This run uses the IHP SG13G2 PDK with a modified .lib file. The gates' delay, capacitance and power values were changed, so the results differ from those of the original IHP SG13G2. The other PDK files (.lef, .gds, wire RC) are unchanged.

**src/rtl/risc_v_mem_pkg.sv**
```systemverilog
// Shared RV32I memory-access encodings for the MEM-stage load/store unit.
package risc_v_mem_pkg;

   localparam logic [2:0] F3_B  = 3'b000;
   localparam logic [2:0] F3_H  = 3'b001;
   localparam logic [2:0] F3_W  = 3'b010;
   localparam logic [2:0] F3_BU = 3'b100;
   localparam logic [2:0] F3_HU = 3'b101;

   localparam logic [1:0] LSU_IDLE   = 2'b00;
   localparam logic [1:0] LSU_RMW_WR = 2'b01;
   localparam logic [1:0] LSU_RESP   = 2'b10;

   // Unsigned widths exist only for loads, so BU/HU on a store is illegal.
   function automatic logic f3_illegal(input logic [2:0] f3, input logic st);
      logic bad;
      case (f3)
         F3_B, F3_H, F3_W: bad = 1'b0;
         F3_BU, F3_HU:     bad = st;
         default:          bad = 1'b1;
      endcase
      return bad;
   endfunction

endpackage

```
**src/rtl/lsu_align.sv**
```systemverilog
// Lane extraction/extension for loads and lane merging for sub-word stores.
module lsu_align
   import risc_v_mem_pkg::*;
(
   input  logic [2:0]  funct3,
   input  logic [1:0]  addr_lo,
   input  logic [31:0] word,
   input  logic [31:0] wdata,
   output logic [31:0] load_ext,
   output logic [31:0] store_merge,
   output logic        misalign
);

   logic [7:0]  w_byte;
   logic [15:0] w_half;
   logic [4:0]  w_shamt;

   // Select the addressed byte and half-word lanes of the memory word.
   always_comb begin
      w_shamt = {addr_lo, 3'b000};
      w_byte  = 8'(word >> w_shamt);
      if (addr_lo[1]) begin
         w_half = word[31:16];
      end else begin
         w_half = word[15:0];
      end
   end

   // Extend loads, merge store data into the read word, flag misalignment.
   always_comb begin
      load_ext    = 32'd0;
      store_merge = word;
      misalign    = 1'b0;
      case (funct3)
         F3_B: begin
            load_ext    = {{24{w_byte[7]}}, w_byte};
            store_merge = (word & ~(32'h0000_00FF << w_shamt))
                        | ({24'd0, wdata[7:0]} << w_shamt);
         end
         F3_BU: begin
            load_ext = {24'd0, w_byte};
         end
         F3_H: begin
            load_ext = {{16{w_half[15]}}, w_half};
            misalign = addr_lo[0];
            if (addr_lo[1]) begin
               store_merge = {wdata[15:0], word[15:0]};
            end else begin
               store_merge = {word[31:16], wdata[15:0]};
            end
         end
         F3_HU: begin
            load_ext = {16'd0, w_half};
            misalign = addr_lo[0];
         end
         F3_W: begin
            load_ext    = word;
            store_merge = wdata;
            misalign    = |addr_lo;
         end
         default: begin
            load_ext    = 32'd0;
            store_merge = word;
            misalign    = 1'b0;
         end
      endcase
   end

endmodule

```
**src/rtl/load_store_unit.sv**
```systemverilog
// MEM-stage load/store unit: word-only memory, sub-word stores done as read-modify-write.
module load_store_unit
   import risc_v_mem_pkg::*;
#(
   parameter int ADDR_W    = 16,
   parameter int MEM_BYTES = 64004
)(
   input  logic              clk,
   input  logic              rst,
   input  logic              req,
   input  logic              is_store,
   input  logic [2:0]        funct3,
   input  logic [31:0]       addr,
   input  logic [31:0]       wdata,
   output logic [31:0]       rdata,
   output logic              done,
   output logic              err,
   output logic              stall,
   output logic [ADDR_W-1:0] mem_a,
   output logic              mem_we,
   output logic [31:0]       mem_wd,
   input  logic [31:0]       mem_rd
);

   localparam logic [31:0] LIMIT = 32'(MEM_BYTES);

   logic [1:0]        r_state;
   logic [ADDR_W-1:0] r_mem_a;
   logic [31:0]       r_merge;
   logic [31:0]       r_rdata;
   logic              r_done;
   logic              r_err;

   logic [31:0]       w_load_ext;
   logic [31:0]       w_store_merge;
   logic              w_misalign;
   logic              w_err;
   logic [ADDR_W-1:0] w_req_a;

   lsu_align u_align (
      .funct3      (funct3),
      .addr_lo     (addr[1:0]),
      .word        (mem_rd),
      .wdata       (wdata),
      .load_ext    (w_load_ext),
      .store_merge (w_store_merge),
      .misalign    (w_misalign)
   );

   // Request decode from the live inputs, only meaningful in IDLE.
   always_comb begin
      w_req_a = {addr[ADDR_W-1:2], 2'b00};
      w_err   = w_misalign | (addr >= LIMIT) | f3_illegal(funct3, is_store);
   end

   // Memory-side muxing; RMW write phase uses only the latched address and word.
   always_comb begin
      mem_a  = w_req_a;
      mem_we = 1'b0;
      mem_wd = wdata;
      if (!rst) begin
         mem_we = 1'b0;
      end else if (r_state == LSU_RMW_WR) begin
         mem_a  = r_mem_a;
         mem_we = 1'b1;
         mem_wd = r_merge;
      end else if (r_state == LSU_IDLE) begin
         mem_we = req & is_store & ~w_err & (funct3 == F3_W);
      end else begin
         mem_a = r_mem_a;
      end
   end

   // Access FSM and result registers.
   always_ff @(posedge clk) begin
      if (!rst) begin
         r_state <= LSU_IDLE;
         r_mem_a <= '0;
         r_merge <= 32'd0;
         r_rdata <= 32'd0;
         r_done  <= 1'b0;
         r_err   <= 1'b0;
      end else begin
         case (r_state)
            LSU_IDLE: begin
               r_done <= 1'b0;
               if (req) begin
                  r_mem_a <= w_req_a;
                  if (w_err) begin
                     r_err   <= 1'b1;
                     r_rdata <= 32'd0;
                     r_done  <= 1'b1;
                     r_state <= LSU_RESP;
                  end else if (!is_store) begin
                     r_err   <= 1'b0;
                     r_rdata <= w_load_ext;
                     r_done  <= 1'b1;
                     r_state <= LSU_RESP;
                  end else if (funct3 == F3_W) begin
                     r_err   <= 1'b0;
                     r_rdata <= 32'd0;
                     r_done  <= 1'b1;
                     r_state <= LSU_RESP;
                  end else begin
                     r_merge <= w_store_merge;
                     r_state <= LSU_RMW_WR;
                  end
               end
            end
            LSU_RMW_WR: begin
               r_err   <= 1'b0;
               r_rdata <= 32'd0;
               r_done  <= 1'b1;
               r_state <= LSU_RESP;
            end
            LSU_RESP: begin
               r_done  <= 1'b0;
               r_state <= LSU_IDLE;
            end
            default: begin
               r_done  <= 1'b0;
               r_state <= LSU_IDLE;
            end
         endcase
      end
   end

   assign rdata = r_rdata;
   assign done  = r_done;
   assign err   = r_err;
   assign stall = req & ~r_done;

endmodule

```
**config.mk**
```make
export PLATFORM = ihp-sg13g2
export DESIGN_NAME = load_store_unit
export DESIGN_NICKNAME = d
export VERILOG_FILES = /design/src/rtl/risc_v_mem_pkg.sv /design/src/rtl/lsu_align.sv /design/src/rtl/load_store_unit.sv
export SDC_FILE = /design/constraint.sdc
export NUM_CORES = 1
export LEC_CHECK = 0
export BUFFER_PORTS_ARGS = -buffer_cell sg13g2_buf_1
export CAP_MARGIN = 20
export CORE_ASPECT_RATIO = 1.4
export CORE_MARGIN = 20
export CORE_UTILIZATION = 40
export DETAILED_ROUTE_END_ITERATION = 16
export GPL_TIMING_DRIVEN = 0
export LIB_FILES = /design/modified/sg13g2_stdcell_typ_1p20V_25C.lib
export PLACE_DENSITY = 0.7
export SYNTH_ARGS = -nofsm -noshare
export SYNTH_HDL_FRONTEND = slang
export SYNTH_HIERARCHICAL = 1
export SYNTH_SLANG_ARGS = --single-unit
```
**constraint.sdc**
```tcl
create_clock -name clk -period 3.1 [get_ports clk]
set_input_delay 0.31 -clock clk [delete_from_list [all_inputs] [get_ports clk]]
set_output_delay 0.31 -clock clk [all_outputs]
set_load 0.01 [all_outputs]
```
**ihp-sg13g2_excerpts/config.mk**
```make
# From ihp-sg13g2/config.mk (excerpt)
# The design's config.mk overrides what is set with ?=.
export DONT_USE_CELLS += \
sg13g2_lgcp_1 \
sg13g2_sighold \
sg13g2_slgcp_1 \
sg13g2_dfrbp_2
export CORE_MARGIN ?= 17.5
export PLACE_DENSITY ?= 0.65
export MIN_ROUTING_LAYER    ?= Metal2
export MAX_ROUTING_LAYER    ?= Metal5
```
**ihp-sg13g2_excerpts/tech.lef**
```lef
# From ihp-sg13g2/lef/sg13g2_tech.lef (excerpt)
LAYER Metal1
  TYPE ROUTING ;
  DIRECTION HORIZONTAL ;
  PITCH 0.42 ;
  WIDTH 0.16 ;
END Metal1
LAYER Metal2
  TYPE ROUTING ;
  DIRECTION VERTICAL ;
  PITCH 0.48 ;
  WIDTH 0.20 ;
END Metal2
LAYER Metal3
  TYPE ROUTING ;
  DIRECTION HORIZONTAL ;
  PITCH 0.42 ;
  WIDTH 0.20 ;
END Metal3
LAYER Metal4
  TYPE ROUTING ;
  DIRECTION VERTICAL ;
  PITCH 0.48 ;
  WIDTH 0.20 ;
END Metal4
LAYER Metal5
  TYPE ROUTING ;
  DIRECTION HORIZONTAL ;
  PITCH 0.42 ;
  WIDTH 0.20 ;
END Metal5
# From ihp-sg13g2/lef/sg13g2_stdcell.lef (excerpt)
SITE CoreSite
  CLASS CORE ;
  SIZE 0.48 BY 3.78 ;
END CoreSite
```
**ihp-sg13g2_excerpts/setRC.tcl**
```tcl
# From ihp-sg13g2/setRC.tcl (excerpt)
# Resistance in kohm and capacitance in pF, per um of wire. Final timing uses extracted values instead.
set_layer_rc -layer Metal2 -resistance 2.53519E-03 -capacitance 1.69121E-04
set_layer_rc -layer Metal3 -resistance 1.54329E-03 -capacitance 1.82832E-04
set_layer_rc -layer Metal4 -resistance 6.31424E-04 -capacitance 1.66454E-04
set_layer_rc -layer Metal5 -resistance 6.84051E-04 -capacitance 8.57431E-05
set_wire_rc -signal -resistance 2.07259E-03 -capacitance 1.73072E-04
set_wire_rc -clock -resistance 2.48603E-03 -capacitance 1.44812E-04
```
**ihp-sg13g2_excerpts/modified/cells.lib**
```liberty
/* modified .lib: these are not the original PDK's values */
/* Excerpt of the modified library that the flow read. It holds, for a selection of cell families,
   the type with the most total area after synthesis of run 1. Some cells of the worst setup path
   after layout of run 1 are included. Delay tables are given for some arcs of that path, cut to the
   rows and columns near its slews and loads. Further tables are examples, with their first few
   index points only. Other cells, attributes and tables are omitted. */
/* /design/modified/sg13g2_stdcell_typ_1p20V_25C.lib (modified) */
library (sg13g2_stdcell_typ_1p20V_25C) {
  delay_model : table_lookup;
  capacitive_load_unit (1,pf);
  leakage_power_unit : "1pW";
  time_unit : "1ns";
  voltage_unit : "1V";
  nom_voltage : 1.2;
  power_lut_template (POWER_7x7ds1) {
    variable_1 : input_transition_time;
    variable_2 : total_output_net_capacitance;
  }
  lu_table_template (TIMING_DELAY_7x7ds1) {
    variable_1 : input_net_transition;
    variable_2 : total_output_net_capacitance;
  }
  power_lut_template (passive_POWER_7x1ds1) {
    variable_1 : input_transition_time;
  }
  cell (sg13g2_a21oi_1) {
    area : 9.072;
    pin (Y) {
      direction : "output";
      function : "!((A1*A2)+B1)";
      max_capacitance : 0.3;
      timing () {
        related_pin : "A2";
        timing_sense : negative_unate;
        timing_type : combinational;
        cell_rise (TIMING_DELAY_7x7ds1) {
          index_1 ("0.174, 0.3294, 0.6408");
          index_2 ("0.001, 0.0234, 0.039");
          values ( \
            "0.13218, 0.326668, 0.447262", \
            "0.161515, 0.391455, 0.51985", \
            "0.197471, 0.495483, 0.643647" \
          );
        }
      }
    }
    pin (A1) {
      direction : "input";
      capacitance : 0.00427977;
    }
    pin (A2) {
      direction : "input";
      capacitance : 0.00433028;
    }
    pin (B1) {
      direction : "input";
      capacitance : 0.00408717;
    }
  }
  cell (sg13g2_a22oi_1) {
    area : 10.8486;
    cell_leakage_power : 147.197;
    pin (Y) {
      direction : "output";
      function : "!((A1*A2)+(B1*B2))";
      max_capacitance : 0.3;
    }
    pin (A1) {
      direction : "input";
      capacitance : 0.00440713;
    }
    pin (A2) {
      direction : "input";
      capacitance : 0.00439588;
    }
    pin (B1) {
      direction : "input";
      capacitance : 0.00431378;
    }
    pin (B2) {
      direction : "input";
      capacitance : 0.00428185;
    }
  }
  cell (sg13g2_and2_1) {
    area : 9.072;
    cell_leakage_power : 96.327;
    pin (X) {
      direction : "output";
      function : "(A*B)";
      max_capacitance : 0.3;
      timing () {
        related_pin : "A";
        timing_sense : positive_unate;
        timing_type : combinational;
        cell_rise (TIMING_DELAY_7x7ds1) {
          index_1 ("0.0186, 0.0966");
          index_2 ("0.001, 0.0234, 0.039");
          values ( \
            "0.0629826, 0.128328, 0.169846", \
            "0.0935628, 0.159833, 0.201278" \
          );
        }
      }
    }
    pin (A) {
      direction : "input";
      capacitance : 0.00284767;
    }
    pin (B) {
      direction : "input";
      capacitance : 0.00284045;
    }
  }
  cell (sg13g2_buf_1) {
    area : 7.2576;
    cell_leakage_power : 78.3251;
    pin (X) {
      direction : "output";
      function : "A";
      max_capacitance : 0.3;
    }
    pin (A) {
      direction : "input";
      capacitance : 0.00330455;
    }
  }
  cell (sg13g2_buf_16) {
    area : 45.36;
    pin (X) {
      direction : "output";
      function : "A";
      max_capacitance : 4.8;
      timing () {
        related_pin : "A";
        timing_sense : positive_unate;
        timing_type : combinational;
        cell_fall (TIMING_DELAY_7x7ds1) {
          index_1 ("0.0186, 0.0966");
          index_2 ("0.001, 0.3744");
          values ( \
            "0.100997, 0.207296", \
            "0.160251, 0.268621" \
          );
        }
      }
    }
    pin (A) {
      direction : "input";
      capacitance : 0.0248929;
    }
  }
  cell (sg13g2_dfrbpq_1) {
    area : 48.9888;
    cell_leakage_power : 316.52;
    pin (Q) {
      direction : "output";
      function : "IQ";
      max_capacitance : 0.3;
      timing () {
        related_pin : "CLK";
        timing_sense : non_unate;
        timing_type : rising_edge;
        cell_rise (TIMING_DELAY_7x7ds1) {
          index_1 ("0.0186, 0.0966, 0.174");
          index_2 ("0.001, 0.0234, 0.039");
          values ( \
            "0.189138, 0.268083, 0.320495", \
            "0.234598, 0.314239, 0.366792", \
            "0.265658, 0.345152, 0.397692" \
          );
        }
      }
    }
    pin (CLK) {
      direction : "input";
      capacitance : 0.00418222;
      internal_power () {
        rise_power (passive_POWER_7x1ds1) {
          index_1 ("0.0186, 0.0966, 0.174");
          values ( \
            "0.00751182, 0.00724914, 0.00726709" \
          );
        }
      }
    }
    pin (D) {
      direction : "input";
      capacitance : 0.00214363;
    }
    pin (RESET_B) {
      direction : "input";
      capacitance : 0.00768086;
    }
    ff (IQ,IQN) {
      clear : "RESET_B'";
      clocked_on : "CLK";
      next_state : "D";
    }
  }
  cell (sg13g2_inv_1) {
    area : 5.4432;
    cell_leakage_power : 47.2524;
    pin (Y) {
      direction : "output";
      function : "!(A)";
      max_capacitance : 0.3;
      timing () {
        related_pin : "A";
        timing_sense : negative_unate;
        timing_type : combinational;
        cell_rise (TIMING_DELAY_7x7ds1) {
          index_1 ("0.0186, 0.0966, 0.174");
          index_2 ("0.001, 0.0234, 0.039");
          values ( \
            "0.0275567, 0.113762, 0.171704", \
            "0.0533768, 0.170688, 0.230938", \
            "0.0662755, 0.21578, 0.283058" \
          );
        }
      }
    }
    pin (A) {
      direction : "input";
      capacitance : 0.00324022;
    }
  }
  cell (sg13g2_mux2_1) {
    area : 18.144;
    cell_leakage_power : 150.267;
    pin (X) {
      direction : "output";
      function : "(!S*A0)+(S*A1)";
      max_capacitance : 0.3;
      timing () {
        related_pin : "A0";
        timing_sense : positive_unate;
        timing_type : combinational;
        cell_rise (TIMING_DELAY_7x7ds1) {
          index_1 ("0.0186, 0.0966, 0.174");
          index_2 ("0.001, 0.0234, 0.039");
          values ( \
            "0.0902045, 0.170837, 0.221519", \
            "0.130753, 0.211765, 0.262558", \
            "0.158346, 0.240378, 0.291334" \
          );
        }
      }
      internal_power () {
        related_pin : "S";
        rise_power (POWER_7x7ds1) {
          index_1 ("0.0186, 0.0966, 0.174");
          index_2 ("0.001, 0.0234, 0.039");
          values ( \
            "0.0058999, 0.00614729, 0.00616517", \
            "0.00584053, 0.00607537, 0.00611333", \
            "0.00582025, 0.00600907, 0.00604911" \
          );
        }
      }
    }
    pin (A0) {
      direction : "input";
      capacitance : 0.00397619;
    }
    pin (A1) {
      direction : "input";
      capacitance : 0.00412499;
    }
    pin (S) {
      direction : "input";
      capacitance : 0.00722194;
    }
  }
  cell (sg13g2_nand3_1) {
    area : 9.072;
    cell_leakage_power : 82.8256;
    pin (Y) {
      direction : "output";
      function : "!(A*B*C)";
      max_capacitance : 0.3;
      timing () {
        related_pin : "B";
        timing_sense : negative_unate;
        timing_type : combinational;
        cell_fall (TIMING_DELAY_7x7ds1) {
          index_1 ("0.0186, 0.0966");
          index_2 ("0.001, 0.0234");
          values ( \
            "0.0746407, 0.2641", \
            "0.111021, 0.312291" \
          );
        }
      }
      internal_power () {
        related_pin : "C";
        rise_power (POWER_7x7ds1) {
          index_1 ("0.0186, 0.0966, 0.174");
          index_2 ("0.001, 0.0234, 0.039");
          values ( \
            "0.00181613, 0.00182533, 0.00179474", \
            "0.00165218, 0.00174294, 0.00173846", \
            "0.00169843, 0.00169939, 0.00172393" \
          );
        }
      }
    }
    pin (A) {
      direction : "input";
      capacitance : 0.00362851;
    }
    pin (B) {
      direction : "input";
      capacitance : 0.00379196;
    }
    pin (C) {
      direction : "input";
      capacitance : 0.00375375;
    }
  }
  cell (sg13g2_nand4_1) {
    area : 10.8864;
    pin (Y) {
      direction : "output";
      function : "!(A*B*C*D)";
      max_capacitance : 0.3;
      timing () {
        related_pin : "C";
        timing_sense : negative_unate;
        timing_type : combinational;
        cell_fall (TIMING_DELAY_7x7ds1) {
          index_1 ("0.174, 0.3294, 0.6408");
          index_2 ("0.001, 0.0234, 0.039");
          values ( \
            "0.171868, 0.438438, 0.611503", \
            "0.208932, 0.503987, 0.682578", \
            "0.258782, 0.615734, 0.810054" \
          );
        }
      }
    }
    pin (A) {
      direction : "input";
      capacitance : 0.0036175;
    }
    pin (B) {
      direction : "input";
      capacitance : 0.00379303;
    }
    pin (C) {
      direction : "input";
      capacitance : 0.00381663;
    }
    pin (D) {
      direction : "input";
      capacitance : 0.00377917;
    }
  }
  cell (sg13g2_nor2_2) {
    area : 10.8864;
    pin (Y) {
      direction : "output";
      function : "!(A+B)";
      max_capacitance : 0.3;
      timing () {
        related_pin : "A";
        timing_sense : negative_unate;
        timing_type : combinational;
        cell_rise (TIMING_DELAY_7x7ds1) {
          index_1 ("0.0966, 0.174, 0.3294");
          index_2 ("0.0234, 0.039");
          values ( \
            "0.232727, 0.311187", \
            "0.273241, 0.356278", \
            "0.337421, 0.432927" \
          );
        }
      }
    }
    pin (A) {
      direction : "input";
      capacitance : 0.00858891;
    }
    pin (B) {
      direction : "input";
      capacitance : 0.00829439;
    }
  }
  cell (sg13g2_nor4_2) {
    area : 21.7728;
    cell_leakage_power : 265.382;
    pin (Y) {
      direction : "output";
      function : "!(A+B+C+D)";
      max_capacitance : 0.6;
    }
    pin (A) {
      direction : "input";
      capacitance : 0.00852314;
    }
    pin (B) {
      direction : "input";
      capacitance : 0.0084614;
    }
    pin (C) {
      direction : "input";
      capacitance : 0.00839465;
    }
    pin (D) {
      direction : "input";
      capacitance : 0.00819028;
    }
  }
  cell (sg13g2_o21ai_1) {
    area : 9.072;
    cell_leakage_power : 79.7832;
    pin (Y) {
      direction : "output";
      function : "!((A1+A2)*B1)";
      max_capacitance : 0.3;
      timing () {
        related_pin : "A2";
        timing_sense : negative_unate;
        timing_type : combinational;
        cell_rise (TIMING_DELAY_7x7ds1) {
          index_1 ("0.0186, 0.0966");
          index_2 ("0.001, 0.0234");
          values ( \
            "0.103516, 0.382964", \
            "0.155578, 0.446026" \
          );
        }
      }
    }
    pin (A1) {
      direction : "input";
      capacitance : 0.00512476;
    }
    pin (A2) {
      direction : "input";
      capacitance : 0.00507771;
    }
    pin (B1) {
      direction : "input";
      capacitance : 0.00487864;
    }
  }
  cell (sg13g2_or2_1) {
    area : 9.072;
    cell_leakage_power : 89.6181;
    pin (X) {
      direction : "output";
      function : "(A+B)";
      max_capacitance : 0.3;
      timing () {
        related_pin : "A";
        timing_sense : positive_unate;
        timing_type : combinational;
        cell_rise (TIMING_DELAY_7x7ds1) {
          index_1 ("0.0186, 0.0966, 0.174");
          index_2 ("0.001, 0.0234");
          values ( \
            "0.0907504, 0.196969", \
            "0.150584, 0.257645", \
            "0.18917, 0.297631" \
          );
        }
      }
    }
    pin (A) {
      direction : "input";
      capacitance : 0.00266625;
    }
    pin (B) {
      direction : "input";
      capacitance : 0.00248089;
    }
  }
  cell (sg13g2_tiehi) {
    area : 7.2576;
    cell_leakage_power : 61.5501;
    pin (L_HI) {
      direction : "output";
      function : "1";
    }
  }
}
```
Results with the modified .lib:
Use of the excerpt's cells after synthesis of run 1
{"lib_cell": "dfrbpq_1", "n": 82, "area_um2": 4017.1}
{"lib_cell": "mux2_1", "n": 111, "area_um2": 2014.0}
{"lib_cell": "nand3_1", "n": 115, "area_um2": 1043.3}
{"lib_cell": "and2_1", "n": 101, "area_um2": 916.3}
{"lib_cell": "nand4_1", "n": 66, "area_um2": 718.5}
{"lib_cell": "o21ai_1", "n": 52, "area_um2": 471.7}
{"lib_cell": "a22oi_1", "n": 33, "area_um2": 358.0}
{"lib_cell": "buf_1", "n": 40, "area_um2": 290.3}
{"lib_cell": "a21oi_1", "n": 19, "area_um2": 172.4}
{"lib_cell": "inv_1", "n": 28, "area_um2": 152.4}
{"lib_cell": "buf_16", "n": 3, "area_um2": 136.1}
{"lib_cell": "or2_1", "n": 11, "area_um2": 99.8}
{"lib_cell": "nor4_2", "n": 3, "area_um2": 65.3}
{"lib_cell": "nor2_2", "n": 4, "area_um2": 43.5}
{"lib_cell": "tiehi", "n": 1, "area_um2": 7.3}
{"lib_cell": "types not in the excerpt (17)", "n": 110, "area_um2": 1152.1}
{"lib_cell": "total", "n": 779, "area_um2": 11658.1}

Cell delays on the worst setup path of the routed design of run 1
Extracted parasitics: loads include the wires, and delays are computed at the effective capacitance, not at the whole load.
{"block": "layout_path_start", "kind": "in2out", "input_arrival_ns": 0.3100}
{"lib_cell": "buf_16", "pins": "A to X", "edges": "fall to fall", "input_wire_delay_ns": 0.0006, "input_slew_ns": 0.0012, "fanout": 2, "load_cap_pF": 0.0314, "cell_delay_ns": 0.0963, "out_arrival_ns": 0.4069}
{"lib_cell": "buf_16", "pins": "A to X", "edges": "fall to fall", "input_wire_delay_ns": 0.0004, "input_slew_ns": 0.0337, "fanout": 3, "load_cap_pF": 0.0395, "cell_delay_ns": 0.1234, "out_arrival_ns": 0.5308}
{"lib_cell": "buf_16", "pins": "A to X", "edges": "fall to fall", "input_wire_delay_ns": 0.0002, "input_slew_ns": 0.0376, "fanout": 2, "load_cap_pF": 0.0306, "cell_delay_ns": 0.1239, "out_arrival_ns": 0.6549}
{"lib_cell": "buf_16", "pins": "A to X", "edges": "fall to fall", "input_wire_delay_ns": 0.0003, "input_slew_ns": 0.0355, "fanout": 2, "load_cap_pF": 0.0111, "cell_delay_ns": 0.1167, "out_arrival_ns": 0.7718}
{"lib_cell": "o21ai_1", "pins": "A2 to Y", "edges": "fall to rise", "input_wire_delay_ns": 0.0001, "input_slew_ns": 0.0300, "fanout": 1, "load_cap_pF": 0.0087, "cell_delay_ns": 0.2076, "out_arrival_ns": 0.9796}
{"lib_cell": "nand2_2", "pins": "A to Y", "edges": "rise to fall", "input_wire_delay_ns": 0.0001, "input_slew_ns": 0.2517, "fanout": 1, "load_cap_pF": 0.0125, "cell_delay_ns": 0.1541, "out_arrival_ns": 1.1337}
{"lib_cell": "nor4_2", "pins": "D to Y", "edges": "fall to rise", "input_wire_delay_ns": 0.0002, "input_slew_ns": 0.1152, "fanout": 1, "load_cap_pF": 0.0048, "cell_delay_ns": 0.1940, "out_arrival_ns": 1.3280}
{"lib_cell": "nand4_1", "pins": "C to Y", "edges": "rise to fall", "input_wire_delay_ns": 0.0000, "input_slew_ns": 0.1895, "fanout": 1, "load_cap_pF": 0.0093, "cell_delay_ns": 0.2754, "out_arrival_ns": 1.6034}
{"lib_cell": "nor2_2", "pins": "A to Y", "edges": "fall to rise", "input_wire_delay_ns": 0.0000, "input_slew_ns": 0.2151, "fanout": 2, "load_cap_pF": 0.0302, "cell_delay_ns": 0.3274, "out_arrival_ns": 1.9309}
{"lib_cell": "buf_2", "pins": "A to X", "edges": "rise to rise", "input_wire_delay_ns": 0.0008, "input_slew_ns": 0.2636, "fanout": 3, "load_cap_pF": 0.0139, "cell_delay_ns": 0.2545, "out_arrival_ns": 2.1862}
{"lib_cell": "nand3_1", "pins": "B to Y", "edges": "rise to fall", "input_wire_delay_ns": 0.0001, "input_slew_ns": 0.0763, "fanout": 1, "load_cap_pF": 0.0089, "cell_delay_ns": 0.1714, "out_arrival_ns": 2.3577}
{"lib_cell": "a21oi_1", "pins": "A2 to Y", "edges": "fall to rise", "input_wire_delay_ns": 0.0001, "input_slew_ns": 0.1779, "fanout": 1, "load_cap_pF": 0.0088, "cell_delay_ns": 0.2011, "out_arrival_ns": 2.5589}
{"lib_cell": "buf_2", "pins": "A to X", "edges": "rise to rise", "input_wire_delay_ns": 0.0001, "input_slew_ns": 0.1650, "fanout": 1, "load_cap_pF": 0.0146, "cell_delay_ns": 0.2182, "out_arrival_ns": 2.7772}
{"block": "layout_capture", "t_arrival_ns": 2.7774, "required_time_ns": 2.7900, "setup_slack_ns": 0.0126}

Results with the modified .lib:
==> summary.md, run 1 <==
| Metric | Value |
|---|---|
| Outcome | complete, but fails checks |
| Failing checks | max-fanout violations |
| Clock-pin slew on the worst setup and hold paths | 0.06 ns |
| # rows | 52 |
| P&R area growth vs syn | 33.6% |
| Vias/cell | slightly above 6 |
| Complex-gate fraction of the synthesized area | 0.0892 |
| Fmax | about 320 MHz |
| Post-layout nets | 1260 |
| # H-tree levels | 4 |
| Antenna cells | 0 |
| Initial antenna violation count | 0 |
| Starting DRT DRC Count | 482 |
| Tap cells | 0 |
| Worst path required time | 2.79 ns |
| Crit Path Max Fanout | 3 |
| Die X | 184 microns |
| Max-Cap Viols | 0 |
| Mean post-synth cell area | 15.0 sq um |
| Slew HR | 0.673 |
| Yosys warning count | 4 |
| CTS Sinks | between 80 and 90 |
| GR Overflow Total | 0 |
| Total GRT Usage | 0.106 |
| Metal4 global-route usage | 0.00888 |
| WL/cell | 30.1 microns |
| Starting density of the core | 0.412 |
| Synth Instances | 779 |
| CTS buffer count | 17 |
| Busiest layer in global routing | Metal2 |
| Simple-gate portion of the synthesized area | 0.299 |
| Clock Tree Root | buf_8 |
| FILL cells | 1603 |
| Setup TNS | 0 ns |
| Port Buf Inserts | about 180 |
| Max-slew violation count | 0 |
| Pwr/cell area | 171 nW/um^2 |
| Post-synthesis sequential area ratio | 0.345 |
| Critical path class | input pin to output pin |
| Distinct cell type count after synthesis | 32 |
| Placed inst area | 14100 sq um |
| Worst setup margin | 0.0126 ns |
| Setup-failing EPs final | 0 |
| Final min period | slightly above 3 ns |
| I/O Pins | 187 |
| TritonCTS clock tree | built |
| Total wire length | approximately 35000 microns |
| Hold WC Path Type | input pin to flip-flop |
| Clk Latency, worst-skew pair | 0.62 ns |
| Largest net degree at the start of global routing | 17 |
| RSZ-0062 raised after global routing | true |
| Critical Path Sink Type | output pin |
| Max-fanout violation count | 1 |
| Die area | between 40000 and 50000 sq um |
| Most common cell after layout, fill and taps aside | buf_1 |
| CORE AREA | around 28000 sq um |
| Layout cell share with drive strength beyond 1 | 0.0924 |
| VDD IR max | ~15 mV |
| Vias post-DR | 7097 |
| First-pass GRT wire length | 52000 microns |
| WP data arrival | 2.78 ns |
| Synthesized area | 11700 sq um |
| GR Layer Usage Metal3 | 0.153 |
| Post-synthesis xor/xnor area fraction | 0 |
| Die H | around 240 microns |
| Startpoint Class | input pin |
| Most frequent cells in the layout | 291 x buf_1, 115 x nand3_1, 111 x mux2_1 |
| Hold Vio Cnt, Final | 0 |
| Final setup skew | 0.00324 ns |
| ANT nets after route | 0 |
| TritonRoute pass-1 iters | 5 |
| Vias in the first global route | 7105 |
| Hold slack | 0.0348 ns |
| Post-DP HPWL | 28800 microns |
| Mux cell area share after synthesis | 0.173 |
| Static leakage | 877 nW |
| Final worst-path cycle share | 0.996 |
| # DRC | 0 |
| Worst slack, placed | -2.64 ns |
| FF+latch count, synth | 82 |
| Largest family of logic cells by synthesized area | simple AND/OR/NAND/NOR gates |
| GR Util Metal2 | 0.276 |
| CTS max path bufs | 2 |
| Worst slew pin tran | 0.819 ns |
| Design area | ~16000 sq um |
| Routability cong. | 0.579 |
## timing repair
item | in CTS | in global routing
setup endpoints to repair | 107 | 95
setup buffers | 13 | 14
hold buffers | 6 | 0
resized for setup | 60 | 22
hold endpoints to repair | 6 | 0
pin swaps | 6 | 6
## cell families (layout without fill, tap and decap cells)
family / Yosys count / after routing
compound gates: 107 / 107
buf+inv: 109 / 417
flops: 82 / 82
mux: 111 / 111
other cells: 2 / 84
simple gates: 368 / 368
## per-layer routing
layer | vias up | wire length [microns]
Metal5 | - | 0
Metal4 | 0 | 2700
Metal3 | 332 | 14500
Metal2 | 3224 | 17900
Metal1 | 3541 | -
## power by group
| group | internal [mW] | switching [mW] |
|---|---|---|
| Combinational | 0.125 | 0.255 |
| Clock | 0.809 | 0.501 |
| Sequential | 0.973 | 0.00565 |
| Total | 1.91 | 0.762 |
## cells in the mapped netlist
master	number	area, sq um
a22oi_1	33	358
nor2b_1	3	27.2
nand4_1	66	719
nand3_1	115	1040
and2_1	101	916
tiehi	1	7.26
or3_1	2	25.4
mux2_1	111	2010
nor4_1	5	54.4
nor2b_2	1	12.7
and4_1	2	29.0
buf_1	40	290
dfrbpq_1	82	4020
nand2b_2	2	29.0
buf_8	9	212
buf_4	5	72.6
or2_1	11	99.8
nor3_1	2	18.1
nand2_1	37	269
nand2b_1	4	36.3
nor3_2	3	49.0
buf_16	3	136
inv_1	28	152
tielo	1	7.26
o21ai_1	52	472
nor2_2	4	43.5
a21o_1	3	38.1
nor2_1	6	43.5
a21oi_1	19	172
nor4_2	3	65.3
buf_2	24	218
nand2_2	1	10.9
## sequential cells by signal, indices dropped and copies added (netlist names)
register and count:
r_state 2, rdata 32, err 1, done 1, r_merge 32, r_mem_a 14
## worst max-delay path: stages
cell     delay, ns
buf_16        0.10
buf_16        0.12
buf_16        0.12
buf_16        0.12
o21ai_1       0.21
nand2_2       0.15
nor4_2        0.19
nand4_1       0.28
nor2_2        0.33
buf_2         0.25
nand3_1       0.17
a21oi_1       0.20
buf_2         0.22
## final timing paths
path / to / slack, ns / start / cells past startpoint
worst max register to register: rdata[9]$_SDFFE_PN0P_ / 0.46 / r_state[0]$_SDFFE_PN0P_ / 10
worst min register to register: r_merge[1]$_SDFFE_PN0P_ / 0.47 / r_merge[1]$_SDFFE_PN0P_ / 2
worst max-delay path: mem_we / 0.01 / addr[1] / 13
worst min-delay path: r_mem_a[11]$_SDFFE_PN0P_ / 0.03 / addr[11] / 3
## layout make-up
class | instances | area [sq um] | area share
inverters | 28 | 152 | 0.00978
tie cells | 84 | 610 | 0.0391
clock buffers | 31 | 876 | 0.0562
repair buffers | 281 | 2390 | 0.154
flip-flops and latches | 82 | 4020 | 0.258
multi-input cells | 586 | 6550 | 0.420
plain buffers | 77 | 982 | 0.0630
## per-stage QoR
step | power (mW) | utilization | std cells
CTS | 2.68 | 0.548 | 1162
global placement | 1.32 | 0.480 | 1043
floorplan | 1.19 | - | 861
detailed placement | 1.35 | 0.498 | 1114
finish | 2.67 | 0.551 | 1169
global route | 2.77 | 0.551 | 1169
(Power assumes the default switching activity.)
==> inputs of run 2 (changes only) <==
PLACE_DENSITY = 0.65   (was 0.7)
Results with the modified .lib:
==> run 2 against run 1 <==
The run still ends with max-fanout violations unresolved. Worst hold slack worse by 0.0085 ns. Utilization is 0.39 points higher. Sequential power hardly changed. Clock skew is 0.0015 ns higher.
==> summary.md, run 2 (synthesized netlist as in run 1, its figures left out) <==
| Metric | Value |
|---|---|
| Hold WC Path Type | input pin to flip-flop |
| Crit Path Max Fanout | 4 |
| Clock Tree Root | buf_8 |
| Non-Filler Instances | 1177 |
| Clk Latency, worst-skew pair | about 0.62 ns |
| Routed length on Metal2 | about 18000 microns |
| Critical Path Sink Type | output pin |
| Post-layout nets | 1268 |
| P&R area growth vs syn | 34.6% |
| Starting density of the core | 0.412 |
| Max-fanout violation count | 1 |
| Max-Cap Viols | 0 |
| Vias in the first global route | around 7000 |
| Failing checks | max-fanout violations |
| RSZ-0062 raised after global routing | true |
| Final core utilization | 0.554 |
| Worst slew pin tran | 0.798 ns |
| TritonCTS clock tree | built |
| Worst slack, placed | -2.66 ns |
| Static leakage | 864 nW |
| Most frequent cells in the layout | 292 x buf_1, 115 x nand3_1, 111 x mux2_1 |
| Max-slew violation count | 0 |
| Pwr/cell area | 171 nW/um^2 |
| Largest net degree at the start of global routing | 17 |
| CTS buffer count | 17 |
| Post-DP HPWL | 28900 microns |
| Vias post-DR | roughly 7200 |
| CORE AREA | 28300 sq um |
| Die H | 242 microns |
| CTS max path bufs | 2 |
| WL/cell | 30.4 microns |
| Final setup skew | 0.00475 ns |
| Setup-failing EPs final | 0 |
| Routed wl Metal3 | ~15000 microns |
| Outcome | complete, but fails checks |
| Worst path required time | 2.79 ns |
| Fmax | about 330 MHz |
| GR Overflow Total | 0 |
| Initial antenna violation count | 0 |
| FILL cells | between 1500 and 2000 |
| Vias/cell | 6.14 |
| Tot Pwr | ~2.7 mW |
| Final min period | 3.04 ns |
| First-pass GRT wire length | 52700 microns |
| # DRC | 0 |
| Worst setup margin | 0.0551 ns |
| Metal4 Routed Length | approximately 2900 microns |
| Most common cell on crit path | buf_8 |
| Max incr delay on CP | 0.29 ns |
| Slew HR | 0.682 |
| # H-tree levels | 4 |
| CTS Sinks | 82 |
| TritonRoute pass-1 iters | 5 |
| Routability cong. | roughly 0.60 |
| Layout cell share with drive strength beyond 1 | 0.0960 |
| I/O Pins | 187 |
| WP data arrival | 2.73 ns |
| VDD IR max | 6.12 mV |
| Tap cells | 0 |
| Hold Vio Cnt, Final | 0 |
| Crit path max-delay cell type | nor2_2 |
| Total wire length | 35800 microns |
| Die area | 44600 sq um |
| Startpoint Class | input pin |
| Hold slack | roughly 0.026 ns |
| Starting DRT DRC Count | 630 |
| Placed insts | 1114 |
| ANT nets after route | 0 |
| Antenna cells | 0 |
| Port Buf Inserts | 182 |
| Clock-pin slew on the worst setup and hold paths | 0.06 ns |
| Worst-path cell chain | buf_8 > buf_8 > nor2b_2 > buf_8 > nand2_1 > nand2_2 > nor4_2 > nand4_1 > nor2_2 > buf_2 > nand3_1 > a21oi_2 > buf_2 |
| Critical path class | input pin to output pin |
| Final worst-path cycle share | 0.982 |
| Die X | 184 microns |
| Most common cell after layout, fill and taps aside | buf_1 |
| # rows | 52 |
| Total GRT Usage | 0.108 |
==> run 2: routing by layer <==
| metal | GRT usage | vias up | part of all wire |
|---|---|---|---|
| Metal2 | 0.285 | 3320 | 0.50 |
| Metal5 | 0 | - | 0.00042 |
| Metal3 | 0.152 | 338 | 0.41 |
| Metal4 | 0.0103 | 2 | 0.082 |
| Metal1 | - | 3564 | - |
==> run 2: repair_timing <==
action | CTS | global route
endpoints found under the setup margin | 107 | 97
pin swaps | 8 | 7
endpoints found under the hold margin | 10 | 0
hold buffers | 10 | 0
setup buffers | 16 | 16
resized for setup | 57 | 26
==> run 2: power by group <==
| group | internal, mW | switching, mW |
|---|---|---|
| clock | 0.810 | 0.511 |
| combinational | 0.131 | 0.257 |
| sequential | 0.973 | 0.00577 |
| total | 1.91 | 0.773 |
==> run 2: stage by stage <==
stage,cell area [sq um],setup TNS [ns]
after detailed placement,14100,-161.98
after global placement,13600,-63.08
after floorplan,12300,0
after global routing,15700,-0.547
after CTS,15600,-21.05
final,15700,0
==> run 2: final cells by class <==
cell class / instances / area, sq um / share of cell area
buffer: 75 / 947 / 0.0604
multi-input combinational: 586 / 6560 / 0.418
tie: 84 / 610 / 0.0388
inverter: 28 / 152 / 0.00971
timing repair buffer: 291 / 2530 / 0.161
clock buffer: 31 / 876 / 0.0558
sequential: 82 / 4020 / 0.256
==> run 2: path summary, 6_finish.rpt <==
kind | slack (ns) | to | from | depth (start not counted)
worst min-delay path | 0.03 | r_mem_a[12]$_SDFFE_PN0P_ | addr[12] | 3
worst max register to register | 0.32 | rdata[8]$_SDFFE_PN0P_ | r_state[0]$_SDFFE_PN0P_ | 12
worst max-delay path | 0.06 | mem_we | funct3[0] | 13
worst min register to register | 0.47 | r_merge[2]$_SDFFE_PN0P_ | r_merge[2]$_SDFFE_PN0P_ | 2
==> run 2: critical path: cells and delay by family <==
kind / cells / cell delay, ns
buffers and inverters: 5 / 0.86
AO/OA/AOI/OAI: 1 / 0.17
AND/OR/NAND/NOR: 7 / 1.41
==> inputs of run 3 (changes only) <==
CORE_UTILIZATION = 48   (was 40)
CTS_CLUSTER_SIZE = 5   (was default)
PLACE_DENSITY = 0.78   (was 0.65)
SYNTH_HIERARCHICAL = default   (was 1)
Results with the modified .lib:
==> run 3 against run 2 <==
Area after synthesis shrank 16%. The flow still finishes with violations (max-fanout violations). Global-route usage grew 0.65 points. Highest routed layer unchanged. Cell count shrank 18%.
==> summary.md, run 3 <==
| Metric | Value |
|---|---|
| Synth cell count leaders | 103 x o21ai_1, 82 x dfrbpq_1, 63 x mux2_1 |
| Clock-pin slew on the worst setup and hold paths | 0.06 ns |
| Final min period | around 2.9 ns |
| FILL cells | 1045 |
| Most frequent cells in the layout | 242 x buf_1, 103 x o21ai_1, 82 x dfrbpq_1, 82 x tiehi, 63 x mux2_1 |
| Fmax | 342 MHz |
| Final core utilization | 0.651 |
| CTS max path bufs | 2 |
| Placed inst area | about 12000 sq um |
| CORE AREA | 20000 sq um |
| Mean post-synth cell area | 15.8 sq um |
| Routability cong. | 0.611 |
| Hold Vio Cnt, Final | 0 |
| RSZ-0062 raised after global routing | false |
| Hold WC Path Type | input pin to flip-flop |
| Slew HR | 0.735 |
| Initial antenna violation count | 0 |
| Startpoint Class | flip-flop |
| Layout cell share with drive strength beyond 1 | 0.0965 |
| Hold Crit Depth | 3 |
| Worst path required time | 2.79 ns |
| # DRC | 0 |
| Worst reg2reg path startpoint | r_state[0]$_SDFFE_PN0P_ |
| Max-Cap Viols | 0 |
| Final setup skew | ~0.0066 ns |
| Failing checks | max-fanout violations |
| Post-DP HPWL | 23800 microns |
| WP data arrival | 2.61 ns |
| Most common cell in the synthesized netlist | o21ai_1 |
| Hold slack | 0.0333 ns |
| Outcome | complete, but fails checks |
| R2r endpoint | r_merge[19]$_SDFFE_PN0P_ |
| Setup TNS | 0 ns |
| WL/cell | 29.5 microns |
| Synthesized area | 9820 sq um |
| Port Buf Inserts | 180 |
| Design area | 13000 sq um |
| Yosys warning count | 1 |
| First-pass GRT wire length | 42700 microns |
| Largest net degree at the start of global routing | 17 |
| # H-tree levels | 4 |
| Vias/cell | 6.04 |
| Vias post-DR | 5825 |
| Vias in the first global route | between 5000 and 6000 |
| Yosys top cell area share | 0.409 |
| Worst R2R Setup Slack | between 0.2 and 0.3 ns |
| Hold-fix buffers, CTS | 0 |
| Die X | 161 microns |
| Worst slew pin tran | 0.665 ns |
| Crit Path Max Fanout | 8 |
| Worst hold start | addr[12] |
| I/O Pins | 187 |
| CTS buffer count | 17 |
| Max-fanout violation count | 1 |
| Dominant synthesized flop cell | dfrbpq_1 |
| Setup crit start | r_state[0]$_SDFFE_PN0P_ |
| Static leakage | 490 nW |
| ANT nets after route | 0 |
| Post-synthesis sequential area ratio | 0.409 |
| Non-Filler Instances | a little under 1000 |
| Hold path endpoint | r_mem_a[12]$_SDFFE_PN0P_ |
| Starting DRT DRC Count | between 400 and 500 |
| TritonRoute pass-1 iters | 5 |
| Critical Path Sink Type | output pin |
| Placed insts | 931 |
| FF+latch count, synth | 82 |
| TritonCTS clock tree | built |
| Total GRT Usage | 0.114 |
| Die area | between 30000 and 40000 sq um |
| Worst reg-to-reg path cell count | 10 |
| Final worst-path cycle share | 0.943 |
| Setup-failing EPs final | 0 |
| Yosys top cell by area | dfrbpq_1 |
| GR Overflow Total | 0 |
| CTS Sinks | roughly 80 |
| Worst slack, placed | -1.29 ns |
| Tap cells | 0 |
| Worst setup margin | 0.177 ns |
| Max-slew violation count | 0 |
| Post-layout nets | 1055 |
| Clk Latency, worst-skew pair | 0.62 ns |
| Area contributors post-synth | dfrbpq_1 41%, mux2_1 12%, o21ai_1 9.5%, nor2_1 4.4%, a21oi_1 3.9% |
| Starting density of the core | 0.490 |
| Pwr/cell area | roughly 200 nW/um^2 |
| Die H | 209 microns |
| Critical path class | flip-flop to output pin |
| # rows | 44 |
| VDD IR max | 2.82 mV |
| Synth Instances | slightly above 600 |
| Clock Tree Root | buf_8 |
| Antenna cells | 0 |
| Most common cell after layout, fill and taps aside | buf_1 |
| Distinct cell type count after synthesis | 37 |
| Total wire length | 28500 microns |
| Tot Pwr | 2.58 mW |
| P&R area growth vs syn | 32.9% |
-- run 3: cell count changes after synthesis, moves of 19 or more --
cell | before | now
buf_2 | 24 | 5
o21ai_1 | 52 | 103
nand4_1 | 66 | 4
nor3_1 | 2 | 29
mux2_1 | 111 | 63
nor2_1 | 6 | 60
and2_1 | 101 | 5
nand3_1 | 115 | 38
a22oi_1 | 33 | 12
a21oi_1 | 19 | 42
-- run 3: cell type report --
type	count	area (sq um)	area share
tie cells	84	610	0.0467
inverters	15	98.0	0.00751
multi-input cells	462	4880	0.374
repair buffers	230	1750	0.134
plain buffers	60	820	0.0629
flip-flops and latches	82	4020	0.308
clock buffers	31	876	0.0672
-- run 3: repair_timing --
item,4_1_cts,5_1_grt
pin swaps,2,2
setup endpoints to repair,90,76
setup buffers,3,0
gates resized for setup,16,13
-- run 3: cells by family after synthesis --
family,Yosys count,synth area share
AOI/OAI and AO/OA,176,0.175
buffers and inverters,76,0.0935
DFF,82,0.409
muxes,65,0.124
other,2,0.00148
and+or+nand+nor,221,0.197
-- run 3: per-layer routing --
layer   global-route usage  wire length (microns)
Metal2               0.293                  14100
Metal3               0.166                  11800
Metal4              0.0145                   2500
Metal5                   0                     60
-- run 3: how the worst max path moves through the flow --
stage	end	slack (ns)	depth (start not counted)
5_1_grt	r_merge[23]$_SDFFE_PN0P_	0.03	10
3_5_place_dp	rdata[17]$_SDFFE_PN0P_	-1.29	13
2_1_floorplan	rdata[10]$_SDFFE_PN0P_	0.31	8
3_3_place_gp	rdata[8]$_SDFFE_PN0P_	-0.31	9
6_report	mem_a[8]	0.18	6
4_1_cts	rdata[16]$_SDFFE_PN0P_	0.003	15
-- run 3: worst max-delay path: stages, from the launching register on --
cell and delay (ns):
dfrbpq_1 0.32, o21ai_1 0.26, buf_2 0.32, buf_1 0.30, buf_2 0.38, mux2_1 0.25
buf_1 0.16
-- run 3: report_power, final --
part | total [mW] | internal, mW | switching [mW]
combinational | 0.301 | 0.0942 | 0.207
clock | 1.30 | 0.810 | 0.486
sequential | 0.978 | 0.973 | 0.00494
